This run uses the IHP SG13G2 PDK with a modified .lib file. The gates' delay, capacitance and power values were changed, so the results differ from those of the original IHP SG13G2. The other PDK files (.lef, .gds, wire RC) are unchanged.

<file path="src/rtl/vector_mux_pkg.sv">
// vector_mux_pkg -- shared constants and types for the vector_mux block.
//
// Contents:
//   WIDTH   default bit width of one vector lane (one IEEE-754 single word)
//   LANES   number of lanes per vector (fixed at 4)
//   lane_t  one lane word, logic [WIDTH-1:0]
//   vec_zero_lane()  all-zero lane word, the value outputs take in reset
package vector_mux_pkg;

  localparam int WIDTH = 32;
  localparam int LANES = 4;

  typedef logic [WIDTH-1:0] lane_t;

  function automatic lane_t vec_zero_lane();
    return '0;
  endfunction

endpackage

</file>
<file path="src/rtl/vector_mux_lane_mux.sv">
// lane_mux -- one 2:1 selection of a WIDTH-bit lane word.
//
// Ports:
//   i_a    lane word from vector A
//   i_b    lane word from vector B
//   i_sel  0 passes i_a, 1 passes i_b
//   o_y    selected word, bit-exact copy of the chosen input
module lane_mux #(
  parameter int WIDTH = 32
) (
  input  logic [WIDTH-1:0] i_a,
  input  logic [WIDTH-1:0] i_b,
  input  logic             i_sel,
  output logic [WIDTH-1:0] o_y
);

  // Plain bit selection: lane words are never interpreted as floats.
  assign o_y = i_sel ? i_b : i_a;

endmodule

</file>
<file path="src/rtl/vector_mux.sv">
// vector_mux -- selects one of two 4-lane vectors with a single control bit.
//
// Ports:
//   clk            rising-edge clock (used only with the output register)
//   rst            synchronous active-high reset (output register only)
//   vin11..vin14   vector A, lanes 1..4
//   vin21..vin24   vector B, lanes 1..4
//   control        0 = vector A, 1 = vector B, shared by all lanes
//   vout1..vout4   selected vector, lanes 1..4
//
// Build option:
//   VECTOR_MUX_OUTREG_EN  defined   -> outputs registered, 1-cycle latency,
//                                      cleared to zero by rst
//                         undefined -> outputs purely combinational,
//                                      clk and rst have no effect
// The port list is the same in both builds.
module vector_mux
  import vector_mux_pkg::*;
#(
  parameter int WIDTH = vector_mux_pkg::WIDTH
) (
  input  logic             clk,
  input  logic             rst,
  input  logic [WIDTH-1:0] vin11,
  input  logic [WIDTH-1:0] vin12,
  input  logic [WIDTH-1:0] vin13,
  input  logic [WIDTH-1:0] vin14,
  input  logic [WIDTH-1:0] vin21,
  input  logic [WIDTH-1:0] vin22,
  input  logic [WIDTH-1:0] vin23,
  input  logic [WIDTH-1:0] vin24,
  input  logic             control,
  output logic [WIDTH-1:0] vout1,
  output logic [WIDTH-1:0] vout2,
  output logic [WIDTH-1:0] vout3,
  output logic [WIDTH-1:0] vout4
);

  logic [WIDTH-1:0] w_a   [LANES];
  logic [WIDTH-1:0] w_b   [LANES];
  logic [WIDTH-1:0] w_sel [LANES];
  logic [WIDTH-1:0] w_out [LANES];

  assign w_a[0] = vin11;
  assign w_a[1] = vin12;
  assign w_a[2] = vin13;
  assign w_a[3] = vin14;

  assign w_b[0] = vin21;
  assign w_b[1] = vin22;
  assign w_b[2] = vin23;
  assign w_b[3] = vin24;

  // Every lane sees the same control net, so lanes can never be mixed
  // between the two vectors within one cycle.
  generate
    for (genvar gi = 0; gi < LANES; gi++) begin : g_lane
      lane_mux #(
        .WIDTH (WIDTH)
      ) u_lane_mux (
        .i_a   (w_a[gi]),
        .i_b   (w_b[gi]),
        .i_sel (control),
        .o_y   (w_sel[gi])
      );
    end
  endgenerate

`ifdef VECTOR_MUX_OUTREG_EN
  logic [WIDTH-1:0] r_vout [LANES];

  // No enable: each lane recaptures its selected word on every edge,
  // and reset wins over capture.
  generate
    for (genvar gi = 0; gi < LANES; gi++) begin : g_outreg
      always_ff @(posedge clk) begin
        if (rst) begin
          r_vout[gi] <= '0;
        end else begin
          r_vout[gi] <= w_sel[gi];
        end
      end

      assign w_out[gi] = r_vout[gi];
    end
  endgenerate
`else
  // Clock and reset are deliberately unused in the combinational build;
  // fold them into a sink so the port list stays identical.
  logic w_unused;
  assign w_unused = ^{clk, rst};

  generate
    for (genvar gi = 0; gi < LANES; gi++) begin : g_comb
      assign w_out[gi] = w_sel[gi];
    end
  endgenerate
`endif

  assign vout1 = w_out[0];
  assign vout2 = w_out[1];
  assign vout3 = w_out[2];
  assign vout4 = w_out[3];

endmodule

</file>
<file path="config.mk">
export PLATFORM = ihp-sg13g2
export DESIGN_NAME = vector_mux
export DESIGN_NICKNAME = d
export VERILOG_FILES = /design/src/rtl/vector_mux_pkg.sv /design/src/rtl/vector_mux_lane_mux.sv /design/src/rtl/vector_mux.sv
export SDC_FILE = /design/constraint.sdc
export NUM_CORES = 1
export LEC_CHECK = 0
export ABC_CLOCK_PERIOD_IN_PS = 1000
export BUFFER_PORTS_ARGS = -buffer_cell sg13g2_buf_2
export CAP_MARGIN = 30
export CORE_MARGIN = 20
export CORE_UTILIZATION = 27
export DETAILED_ROUTE_END_ITERATION = 8
export LIB_FILES = /design/modified/sg13g2_stdcell_typ_1p20V_25C.lib
export PLACE_DENSITY = 0.83
export SLEW_MARGIN = 0
export SYNTH_ARGS = -nofsm -noshare
export SYNTH_HDL_FRONTEND = slang
export SYNTH_SLANG_ARGS = --single-unit
</file>
<file path="constraint.sdc">
create_clock -name vclk -period 1
set_clock_uncertainty 0.05 [all_clocks]
set_input_delay 0.25 -clock vclk [all_inputs]
set_output_delay 0.25 -clock vclk [all_outputs]
set_load 0.02 [all_outputs]
</file>
<file path="ihp-sg13g2_excerpts/config.mk">
# Some lines of ihp-sg13g2/config.mk
# A value set with ?= is a default, which the design's own settings replace.
export DONT_USE_CELLS += \
sg13g2_lgcp_1 \
sg13g2_sighold \
sg13g2_slgcp_1 \
sg13g2_dfrbp_2
export MIN_ROUTING_LAYER    ?= Metal2
export MAX_ROUTING_LAYER    ?= Metal5
</file>
<file path="ihp-sg13g2_excerpts/tech.lef">
# Some lines of ihp-sg13g2/lef/sg13g2_tech.lef
LAYER Metal1
  TYPE ROUTING ;
  DIRECTION HORIZONTAL ;
  PITCH 0.42 ;
  WIDTH 0.16 ;
END Metal1
LAYER Metal2
  TYPE ROUTING ;
  DIRECTION VERTICAL ;
  PITCH 0.48 ;
  WIDTH 0.20 ;
END Metal2
LAYER Metal3
  TYPE ROUTING ;
  DIRECTION HORIZONTAL ;
  PITCH 0.42 ;
  WIDTH 0.20 ;
END Metal3
LAYER Metal4
  TYPE ROUTING ;
  DIRECTION VERTICAL ;
  PITCH 0.48 ;
  WIDTH 0.20 ;
END Metal4
LAYER Metal5
  TYPE ROUTING ;
  DIRECTION HORIZONTAL ;
  PITCH 0.42 ;
  WIDTH 0.20 ;
END Metal5
# Some lines of ihp-sg13g2/lef/sg13g2_stdcell.lef
SITE CoreSite
  CLASS CORE ;
  SIZE 0.48 BY 3.78 ;
END CoreSite
</file>
<file path="ihp-sg13g2_excerpts/setRC.tcl">
# Some lines of ihp-sg13g2/setRC.tcl
# Resistance in kohm and capacitance in pF, per um of wire. Final timing uses extracted values instead.
set_layer_rc -layer Metal2 -resistance 2.53519E-03 -capacitance 1.69121E-04
set_layer_rc -layer Metal3 -resistance 1.54329E-03 -capacitance 1.82832E-04
set_layer_rc -layer Metal4 -resistance 6.31424E-04 -capacitance 1.66454E-04
set_layer_rc -layer Metal5 -resistance 6.84051E-04 -capacitance 8.57431E-05
set_wire_rc -signal -resistance 2.07259E-03 -capacitance 1.73072E-04
set_wire_rc -clock -resistance 2.48603E-03 -capacitance 1.44812E-04
</file>
<file path="ihp-sg13g2_excerpts/modified/cells.lib">
/* Modified .lib (not the original IHP SG13G2 values) */
/* An excerpt, not the whole library; the values are the modified ones that the flow read. It holds,
   for a selection of cell families, the type with the most total area after synthesis of the first
   run. Some cells of the worst setup path after synthesis of the first run are included. Some of
   that path's arcs have their delay table, with only the index points near the path's slews and
   loads. Where several tables fit an arc's edges, the slowest sets its delay; tables that set no
   delay on this path are left out. The other tables are samples, cut to their first index points.
   Other cells, attributes and tables are omitted. */
/* /design/modified/sg13g2_stdcell_typ_1p20V_25C.lib (modified) */
library (sg13g2_stdcell_typ_1p20V_25C) {
  delay_model : table_lookup;
  capacitive_load_unit (1,pf);
  leakage_power_unit : "1pW";
  time_unit : "1ns";
  voltage_unit : "1V";
  nom_voltage : 1.2;
  power_lut_template (POWER_7x7ds1) {
    variable_1 : input_transition_time;
    variable_2 : total_output_net_capacitance;
  }
  lu_table_template (TIMING_DELAY_7x7ds1) {
    variable_1 : input_net_transition;
    variable_2 : total_output_net_capacitance;
  }
  cell (sg13g2_buf_16) {
    area : 45.36;
    pin (X) {
      direction : "output";
      function : "A";
      timing () {
        related_pin : "A";
        timing_sense : positive_unate;
        timing_type : combinational;
        cell_rise (TIMING_DELAY_7x7ds1) {
          index_1 ("0.0186, 0.0966, 0.174");
          index_2 ("0.001, 0.3744, 0.624");
          values ( \
            "0.0638053, 0.148134, 0.198363", \
            "0.106715, 0.192405, 0.242528", \
            "0.13455, 0.222537, 0.272438" \
          );
        }
      }
    }
    pin (A) {
      direction : "input";
      capacitance : 0.0202894;
    }
  }
  cell (sg13g2_buf_8) {
    area : 23.5872;
    cell_leakage_power : 741.178;
    pin (X) {
      direction : "output";
      function : "A";
      timing () {
        related_pin : "A";
        timing_sense : positive_unate;
        timing_type : combinational;
        cell_rise (TIMING_DELAY_7x7ds1) {
          index_1 ("0.0186, 0.0966");
          index_2 ("0.001, 0.1872");
          values ( \
            "0.0636923, 0.146731", \
            "0.106793, 0.191172" \
          );
        }
      }
      internal_power () {
        related_pin : "A";
        rise_power (POWER_7x7ds1) {
          index_1 ("0.0186, 0.0966");
          index_2 ("0.001, 0.1872");
          values ( \
            "0.0394894, 0.0440058", \
            "0.0387115, 0.0418367" \
          );
        }
      }
    }
    pin (A) {
      direction : "input";
      capacitance : 0.0101933;
    }
  }
  cell (sg13g2_mux2_1) {
    area : 18.144;
    cell_leakage_power : 246.339;
    pin (X) {
      direction : "output";
      function : "(!S*A0)+(S*A1)";
      internal_power () {
        related_pin : "S";
        rise_power (POWER_7x7ds1) {
          index_1 ("0.0186, 0.0966");
          index_2 ("0.001, 0.0234");
          values ( \
            "0.0117998, 0.0122946", \
            "0.0116811, 0.0121507" \
          );
        }
      }
    }
    pin (A0) {
      direction : "input";
      capacitance : 0.00278055;
    }
    pin (A1) {
      direction : "input";
      capacitance : 0.00288461;
    }
    pin (S) {
      direction : "input";
      capacitance : 0.00505031;
    }
  }
  cell (sg13g2_mux2_2) {
    area : 19.9584;
    pin (X) {
      direction : "output";
      function : "(!S*A0)+(S*A1)";
      timing () {
        related_pin : "S";
        timing_sense : negative_unate;
        timing_type : combinational;
        when : "(A0 * !A1)";
        cell_fall (TIMING_DELAY_7x7ds1) {
          index_1 ("0.0186, 0.0966");
          index_2 ("0.001, 0.0468");
          values ( \
            "0.212747, 0.317277", \
            "0.257112, 0.361977" \
          );
        }
      }
    }
    pin (A0) {
      direction : "input";
      capacitance : 0.00277208;
    }
    pin (A1) {
      direction : "input";
      capacitance : 0.00287527;
    }
    pin (S) {
      direction : "input";
      capacitance : 0.00504218;
    }
  }
}
</file>
(results with the modified .lib)
* Use of the excerpt's cells after synthesis of the first run *
instances and area
  cell    number  area (µm²)
  mux2_1  100     1814.4
  mux2_2  28      558.8
  buf_8   11      259.5
  buf_16  3       136.1
  total   142     2768.8

* Slew, load and delay along the worst setup path after synthesis of the first run *
OpenSTA, ideal clock, no wires.

launch
  path kind = input to output
  arrival at the input port = 0.2500 ns

arcs
  cell    pins    edge in and out  input transition (ns)  load capacitance (pF)  cell delay (ns)
  buf_8   A to X  rise to rise     0.0000                 0.0820                 0.0894
  buf_16  A to X  rise to rise     0.0604                 0.0509                 0.0982
  mux2_2  S to X  rise to fall     0.0324                 0.0200                 0.2640

end of the path
  arrival = 0.7015 ns
  data required time = 0.7000 ns
  path slack = -0.0015 ns

(results with the modified .lib)
==> run metrics, run 1 <==
routed length on Metal3 between 10 and 15 mm; Power Density between 200 and 300 mW/mm^2; slew of the pin with the lowest slew margin a little under 90 ps; antenna-violating nets left 0; first-pass GRT wire length between 30 and 40 mm; Seq. pwr 0 uW; cell family with most CP delay buffers and inverters; fin util between 90% and 100%; Hold Vio Cnt, Final 0; Metal2 wire length ~14 mm; period utilisation layout 123.9%; IO Pins between 300 and 400; multiplexer share of the synthesized area approximately 86%; die outline width ~140 um; Pre-antenna DRT Iters 4; peak supply drop between 2000 and 3000 uV; Placed Cells between 500 and 600; compound-cell area share of the yosys netlist 0%; initial drt markers 302; Hold Path Class input port to primary output; startpoint types input port; largest family of logic cells by synthesized area multiplexers; crit path max fanout 8; Worst Path Required roughly 700 ps; Worst Hold Path EP vout1[16]; Sw Ratio about a third; final worst setup slack -238.6 ps; Well Taps 0; XOR/XNOR share of the synthesized area 0%; via-per-instance ratio 5.980; Syn Nets 401; Die ar. between 0.015 and 0.02 mm^2; Avg Inst Size Synth around 19 um^2; worst hold stages 3; RSZ-0062 raised after global routing yes; max-cap violations 0; final-layout fill cell count between 200 and 250; clkbuf count 0; Total Wirelength roughly 28 mm; # diodes 0; GRT Total Usage 16.83%; final instance area ~0.009 mm^2; # DRC 0; post-place setup slack -438.6 ps; Critical Path Sink Type primary output; crit path kind input port to primary output; # nets final 810; gpl congestion 0.6800; Worst EP arrival 940 ps; Final min period 1239 ps; vias in the first global route 3195; Seq pwr share 0%; combinational gate power around 2.4 mW; P_int 1.626 mW; outcome complete, but fails checks; fin. max-slew vios 0; largest net degree at the start of global routing 9; register area 0 um^2; Post-DP Area approximately 0.0065 mm^2; Post-Layout Cell Count around 550; P_sw ~820 uW; Synth cell types 4; most used cell, CP buf_16; YS warnings 1; DPL Wire Length 18.61 mm; CP max stage delay approximately 270 ps; Starting Density between 20% and 30%; failing checks negative setup slack; Slew headroom 96.46%; Max power group combinational cells; core area a little under 0.01 mm^2; Seq/Total Area, Yosys 0%; final setup vio count approximately 130; total vias in the final route around 3300; worst path bufs/invs 4; hold path start vin21[16]; Max Fclk just over 800 MHz; Cell Area, Synth between 0.002 and 0.003 mm^2; Syn Inst Count about 140; # rows 26; slowest library cell on the worst path mux2_2; die extent in y 141.3 um; setup tns final -23640 ps; IO Port Bufs just under 400; Avg WL per Cell around 51 um; num sequential 0; share of layout cells above drive strength 1 approximately 99%; Area growth, synth to finish 226.7%; total grt overflow 0; initial antenna violation count 0; worst path cell trace buf_16 > buf_16 > buf_16 > mux2_2 > buf_8; power share of the combinational group between 90% and 100%; simple-gate area share of the yosys netlist 0%; leakage 251.7 nW; routed length on Metal4 2.164 mm; max-fanout violation count 0
## worst max path at each step
stage                 start   endpoint  slack, ps  cells past startpoint
finish              control  vout3[12]       -240                      5
global route        control  vout3[12]       -250                      5
CTS                 control  vout4[30]       -210                      5
detailed placement  control  vout2[29]       -440                      5
global placement    control   vout1[1]       -410                      5
floorplan           control   vout1[0]          2                      3
## power by group through the flow
stage	combinational, mW	clock, mW	sequential (mW)
5_1_grt	2.50	0	0
4_1_cts	2.29	0	0
3_5_place_dp	1.54	0	0
3_3_place_gp	1.51	0	0
2_1_floorplan	0.830	0	0
## repair_timing
action                                  4_1_cts  5_1_grt
endpoints found under the setup margin      128      128
hold buffers                                  0        0
gates resized for setup                     166       13
setup buffers                                 3        1
pin swaps                                     0        0
## placed cells by master (no fill, tap or decap)
cell | Yosys | routed
buf_16 | 3 | 16
buf_8 | 11 | 144
mux2_2 | 28 | 128
buf_1 | 0 | 3
buf_2 | 0 | 257
buf_4 | 0 | 1
## metal layers
metal   track usage [%]  up-vias  part of all wire (%)
Metal2            42.51     1663                    49
Metal3            25.31      250                    43
Metal4            1.899        8                   7.8
Metal1                -     1362                     -
Metal5                0        -                  0.27
## Yosys cell counts (all sizes together)
master / n / area share [%]
mux2: 128 / 86
buf: 14 / 14
## worst min-delay path: stages
cell and delay [ps]:
buf_2 60, mux2_2 140, buf_8 90
## cells by family after synthesis
group,after synthesis
buf+inv,14
mux,128
## metrics by stage
step / hold slack [ps] / power, mW
2_1_floorplan: 596.4 / 0.8299
3_3_place_gp: 741.6 / 1.510
3_5_place_dp: 742.5 / 1.543
4_1_cts: 740.1 / 2.291
5_1_grt: 744.5 / 2.497
6_report: 741.6 / 2.447
## area by class of cell
| cell class | count | area (um^2) | share of cell area (%) |
|---|---|---|---|
| Timing Repair Buffer | 421 | 6490 | 71.76 |
| Multi-Input combinational cell | 128 | 2555 | 28.24 |
(Power assumes the default switching activity.)
==> run 2: changes to the inputs <==
- CELL_PAD_IN_SITES_DETAIL_PLACEMENT: default -> 1
- CELL_PAD_IN_SITES_GLOBAL_PLACEMENT: default -> 1
- CORE_UTILIZATION: 27 -> 16
- PLACE_DENSITY: 0.83 -> default
- PLACE_DENSITY_LB_ADDON: default -> 0.1
(results with the modified .lib)
==> run metrics, run 2 (synthesis gave the netlist of run 1 again) <==
Post-CTS Hold Fix Bufs 0; total grt overflow 0; via-per-instance ratio 4.737; crit path kind input port to primary output; period utilisation layout 126.5%; routed length on Metal4 around 270 um; P_sw approximately 720 uW; Metal2 wire length about 12 mm; die extent in y roughly 170 um; # DRC 0; antenna-violating nets left 0; Worst EP arrival between 900 and 1000 ps; commonest cells after routing, fill and taps aside 274 x buf_2, 128 x mux2_2, 125 x buf_8, 9 x buf_16, 9 x buf_4; largest net degree at the start of global routing 9; IO Port Bufs ~390; # diodes 0; Sw Ratio between 30 and 40%; final instance area approximately 0.0085 mm^2; Post-Layout Cell Count around 550; total power 2.231 mW; final worst setup slack -265.3 ps; Avg WL per Cell approximately 43 um; failing checks negative setup slack; worst path cell trace buf_16 > buf_16 > buf_16 > buf_8 > mux2_2 > buf_8; crit path max fanout 8; routed length on Metal3 about 11 mm; Hold Vio Cnt, Final 0; fin. max-slew vios 0; RSZ-0062 raised after global routing yes; # nets final roughly 810; CP max stage delay around 250 ps; DPL Wire Length roughly 21 mm; most used cell, CP buf_16; leakage between 700 and 800 nW; setup tns final -25310 ps; core area 0.01684 mm^2; max-fanout violation count 0; slowest library cell on the worst path mux2_2; max-cap violations 0; Die ar. ~0.029 mm^2; total vias in the final route 2591; Final min period about 1300 ps; slew of the pin with the lowest slew margin about 110 ps; peak supply drop 1694 uV; combinational gate power 2.23 mW; Power Density 261.2 mW/mm^2; startpoint types input port; Well Taps 0; Max power group combinational cells; power share of the combinational group 100.0%; final setup vio count around 130; top sig layer Metal5; IO Pins between 300 and 400; final-layout fill cell count between 1000 and 1500; gpl congestion roughly 0.65; # rows 34; post-place setup slack -984.1 ps; share of layout cells above drive strength 1 about 100%; Placed Cells about 550; Area growth, synth to finish 208.5%; Starting Density between 10% and 20%; num sequential 0; Worst Path Required ~700 ps; commonest non-fill, non-tap cell in the layout buf_2; Pre-antenna DRT Iters 4; vias in the first global route between 2000 and 3000; outcome complete, but fails checks; GRT Total Usage around 9.9%; initial antenna violation count 0; Seq. pwr 0 uW; first-pass GRT wire length around 30 mm; Seq pwr share 0%; P_int ~1.5 mW; Post-DP Area about 0.0065 mm^2; register area 0 um^2; Hold Path Class input port to primary output; Total Wirelength between 20 and 25 mm; Max Fclk slightly below 800 MHz; die outline width between 150 and 200 um; Slew headroom a little over nine tenths; Critical Path Sink Type primary output; clkbuf count 0; initial drt markers between 80 and 90
==> run 2: cell count changes in the layout (fill, tap and decap cells not counted) <==
| cell | previous run | this run |
|---|---|---|
| buf_8 | 144 | 125 |
| buf_4 | 1 | 9 |
| buf_2 | 257 | 274 |
| buf_1 | 3 | 2 |
| buf_16 | 16 | 9 |
==> run 2: per-stage QoR <==
stage | hold slack [ps] | utilization, %
after detailed placement | 745.6 | 38.61
after floorplan | 596.4 | -
final | 739.6 | 50.72
after global placement | 744.1 | 38.53
after global routing | 748.6 | 50.72
after CTS | 742.7 | 49.30
==> run 2: final timing paths <==
check	from	endpoint	slack (ps)	cells after the start
setup / recovery	control	vout1[30]	-270	6
hold / removal	vin24[12]	vout4[12]	740	3
==> run 2: metal layers <==
layer | track usage, % | vias to the layer above
Metal5 | 0 | -
Metal3 | 16.32 | 30
Metal2 | 23.63 | 1205
Metal1 | - | 1354
Metal4 | 0.3606 | 2
==> run 2: what timing repair did <==
action                                  in CTS  in global routing
gates cloned                                 0                  0
setup buffers                                2                  1
resized for setup                          139                 20
hold endpoints to repair                     0                  0
endpoints found under the setup margin     128                128
==> run 2: power groups by stage <==
| stage | registers (mW) | logic, mW | clock network (mW) |
|---|---|---|---|
| 5_1_grt | 0 | 2.31 | 0 |
| 4_1_cts | 0 | 2.15 | 0 |
| 3_5_place_dp | 0 | 1.56 | 0 |
| 3_3_place_gp | 0 | 1.55 | 0 |
| 2_1_floorplan | 0 | 0.830 | 0 |
==> run 2: area by class of cell <==
cell class                      count  area (um^2)  share of cell area [%]
Multi-Input combinational cell    128         2555                   29.91
Timing Repair Buffer              419         5988                   70.09
==> run 2: critical path: cells and delay by family <==
family                 cells  cell delay, ps
muxes                      1             250
buffers and inverters      5             460
==> run 3: changes to the inputs <==
--- a/config.mk
+++ b/config.mk
@@ -21 +21,2 @@
 export SYNTH_SLANG_ARGS = --single-unit
+export TNS_END_PERCENT = 1
==> constraint.sdc (replaced) <==
create_clock -name vclk -period 1
set_clock_uncertainty 0.05 [all_clocks]
set_input_delay 0.2 -clock vclk [all_inputs]
set_output_delay 0.2 -clock vclk [all_outputs]
set_load 0.02 [all_outputs]
(results with the modified .lib)
==> run metrics, run 3 (synthesis gave the netlist of run 1 again) <==
outcome complete, but fails checks; failing checks negative setup slack; slowest library cell on the worst path mux2_1; first-pass GRT wire length 26.92 mm; Starting Density roughly 16%; # DRC 0; clkbuf count 0; # nets final roughly 800; fin. max-slew vios 0; final worst setup slack -121.0 ps; share of layout cells above drive strength 1 between 80% and 90%; Post-Layout Cell Count 540; final setup vio count ~120; final instance area between 0.006 and 0.007 mm^2; commonest non-fill, non-tap cell in the layout buf_2; CP max stage delay around 220 ps; Placed Cells ~540; Seq. pwr 0 uW; Slew headroom approximately 96%; Area growth, synth to finish 144.7%; commonest cells after routing, fill and taps aside 370 x buf_2, 100 x mux2_1, 29 x buf_8, 28 x mux2_2, 7 x buf_16; core area approximately 0.017 mm^2; Max power group combinational cells; die outline width 171.5 um; initial drt markers 82; Pre-antenna DRT Iters 4; vias in the first global route between 2000 and 3000; max-fanout violation count 0; Max Fclk 892.0 MHz; combinational gate power about 1.6 mW; total vias in the final route around 2500; GRT Total Usage 8.772%; Seq pwr share 0%; gpl congestion 0.6890; Post-DP Area around 0.0063 mm^2; worst path cell trace buf_16 > buf_16 > buf_16 > buf_1 > mux2_1 > buf_2; Worst Path Required around 750 ps; Critical Path Sink Type primary output; power share of the combinational group 100.0%; startpoint types input port; Final min period around 1100 ps; total power 1.610 mW; slew of the pin with the lowest slew margin around 98 ps; fin util approximately 40%; initial antenna violation count 0; DPL Wire Length around 20 mm; total grt overflow 0; Sw Ratio 38.14%; largest net degree at the start of global routing 9; antenna-violating nets left 0; period utilisation layout 112.1%; most used cell, CP buf_16; # diodes 0; Well Taps 0; register area 0 um^2; Total Wirelength about 21 mm; Worst EP arrival ~870 ps; Die ar. between 0.02 and 0.03 mm^2; # rows 34; Hold Vio Cnt, Final 0; leakage 837.4 nW; P_int approximately 1000 uW; num sequential 0; Power Density roughly 240 mW/mm^2; Post-CTS Hold Fix Bufs 0; crit path kind input port to primary output; IO Pins about 390; Avg WL per Cell ~39 um; IO Port Bufs around 390; RSZ-0062 raised after global routing yes; max-cap violations 0; peak supply drop 2589 uV; final-layout fill cell count 1253; crit path max fanout 7; P_sw approximately 610 uW; Hold Path Class input port to primary output; via-per-instance ratio between 4 and 5; die extent in y ~170 um
-- run 3: area by class of cell --
type	instances	area, um^2	area share, %
Multi-Input combinational cell	128	2373	35.03
Timing Repair Buffer	412	4402	64.97
-- run 3: final timing paths --
path | cells after the start | to | start | slack (ps)
hold / removal | 3 | vout2[28] | vin22[28] | 640
setup / recovery | 6 | vout4[10] | control | -120
-- run 3: critical path: cells and delay by family --
kind,cells,cell delay (ps)
buffers and inverters,5,440
muxes,1,220
-- run 3: through the flow --
step	setup slack (ps)	TNS (ps)	hold slack [ps]
2_1_floorplan	98.51	0	496.4
3_3_place_gp	-244.3	-27640	636.9
3_5_place_dp	-532.3	-30390	636.9
6_report	-121.0	-8987	638.2
4_1_cts	-128.0	-10230	639.0
5_1_grt	-165.5	-12920	647.1
-- run 3: repair_timing --
action,4_1_cts,5_1_grt
setup endpoints to repair,128,126
pin swaps,0,0
cloned,0,0
gates resized for setup,25,5
setup buffers,1,2
-- run 3: power by group through the flow --
stage                     registers [mW]  clock network [mW]  logic (mW)
after detailed placement               0                   0        1.48
after global placement                 0                   0        1.47
after CTS                              0                   0        1.59
after global routing                   0                   0        1.68
after floorplan                        0                   0       0.754
-- run 3: layer usage --
layer | vias up | track usage (%) | routed length, um
Metal5 | - | 0 | 0
Metal2 | 1129 | 19.38 | 10130
Metal3 | 8 | 16.01 | 10910
Metal1 | 1338 | - | -
Metal4 | 0 | 0 | 13
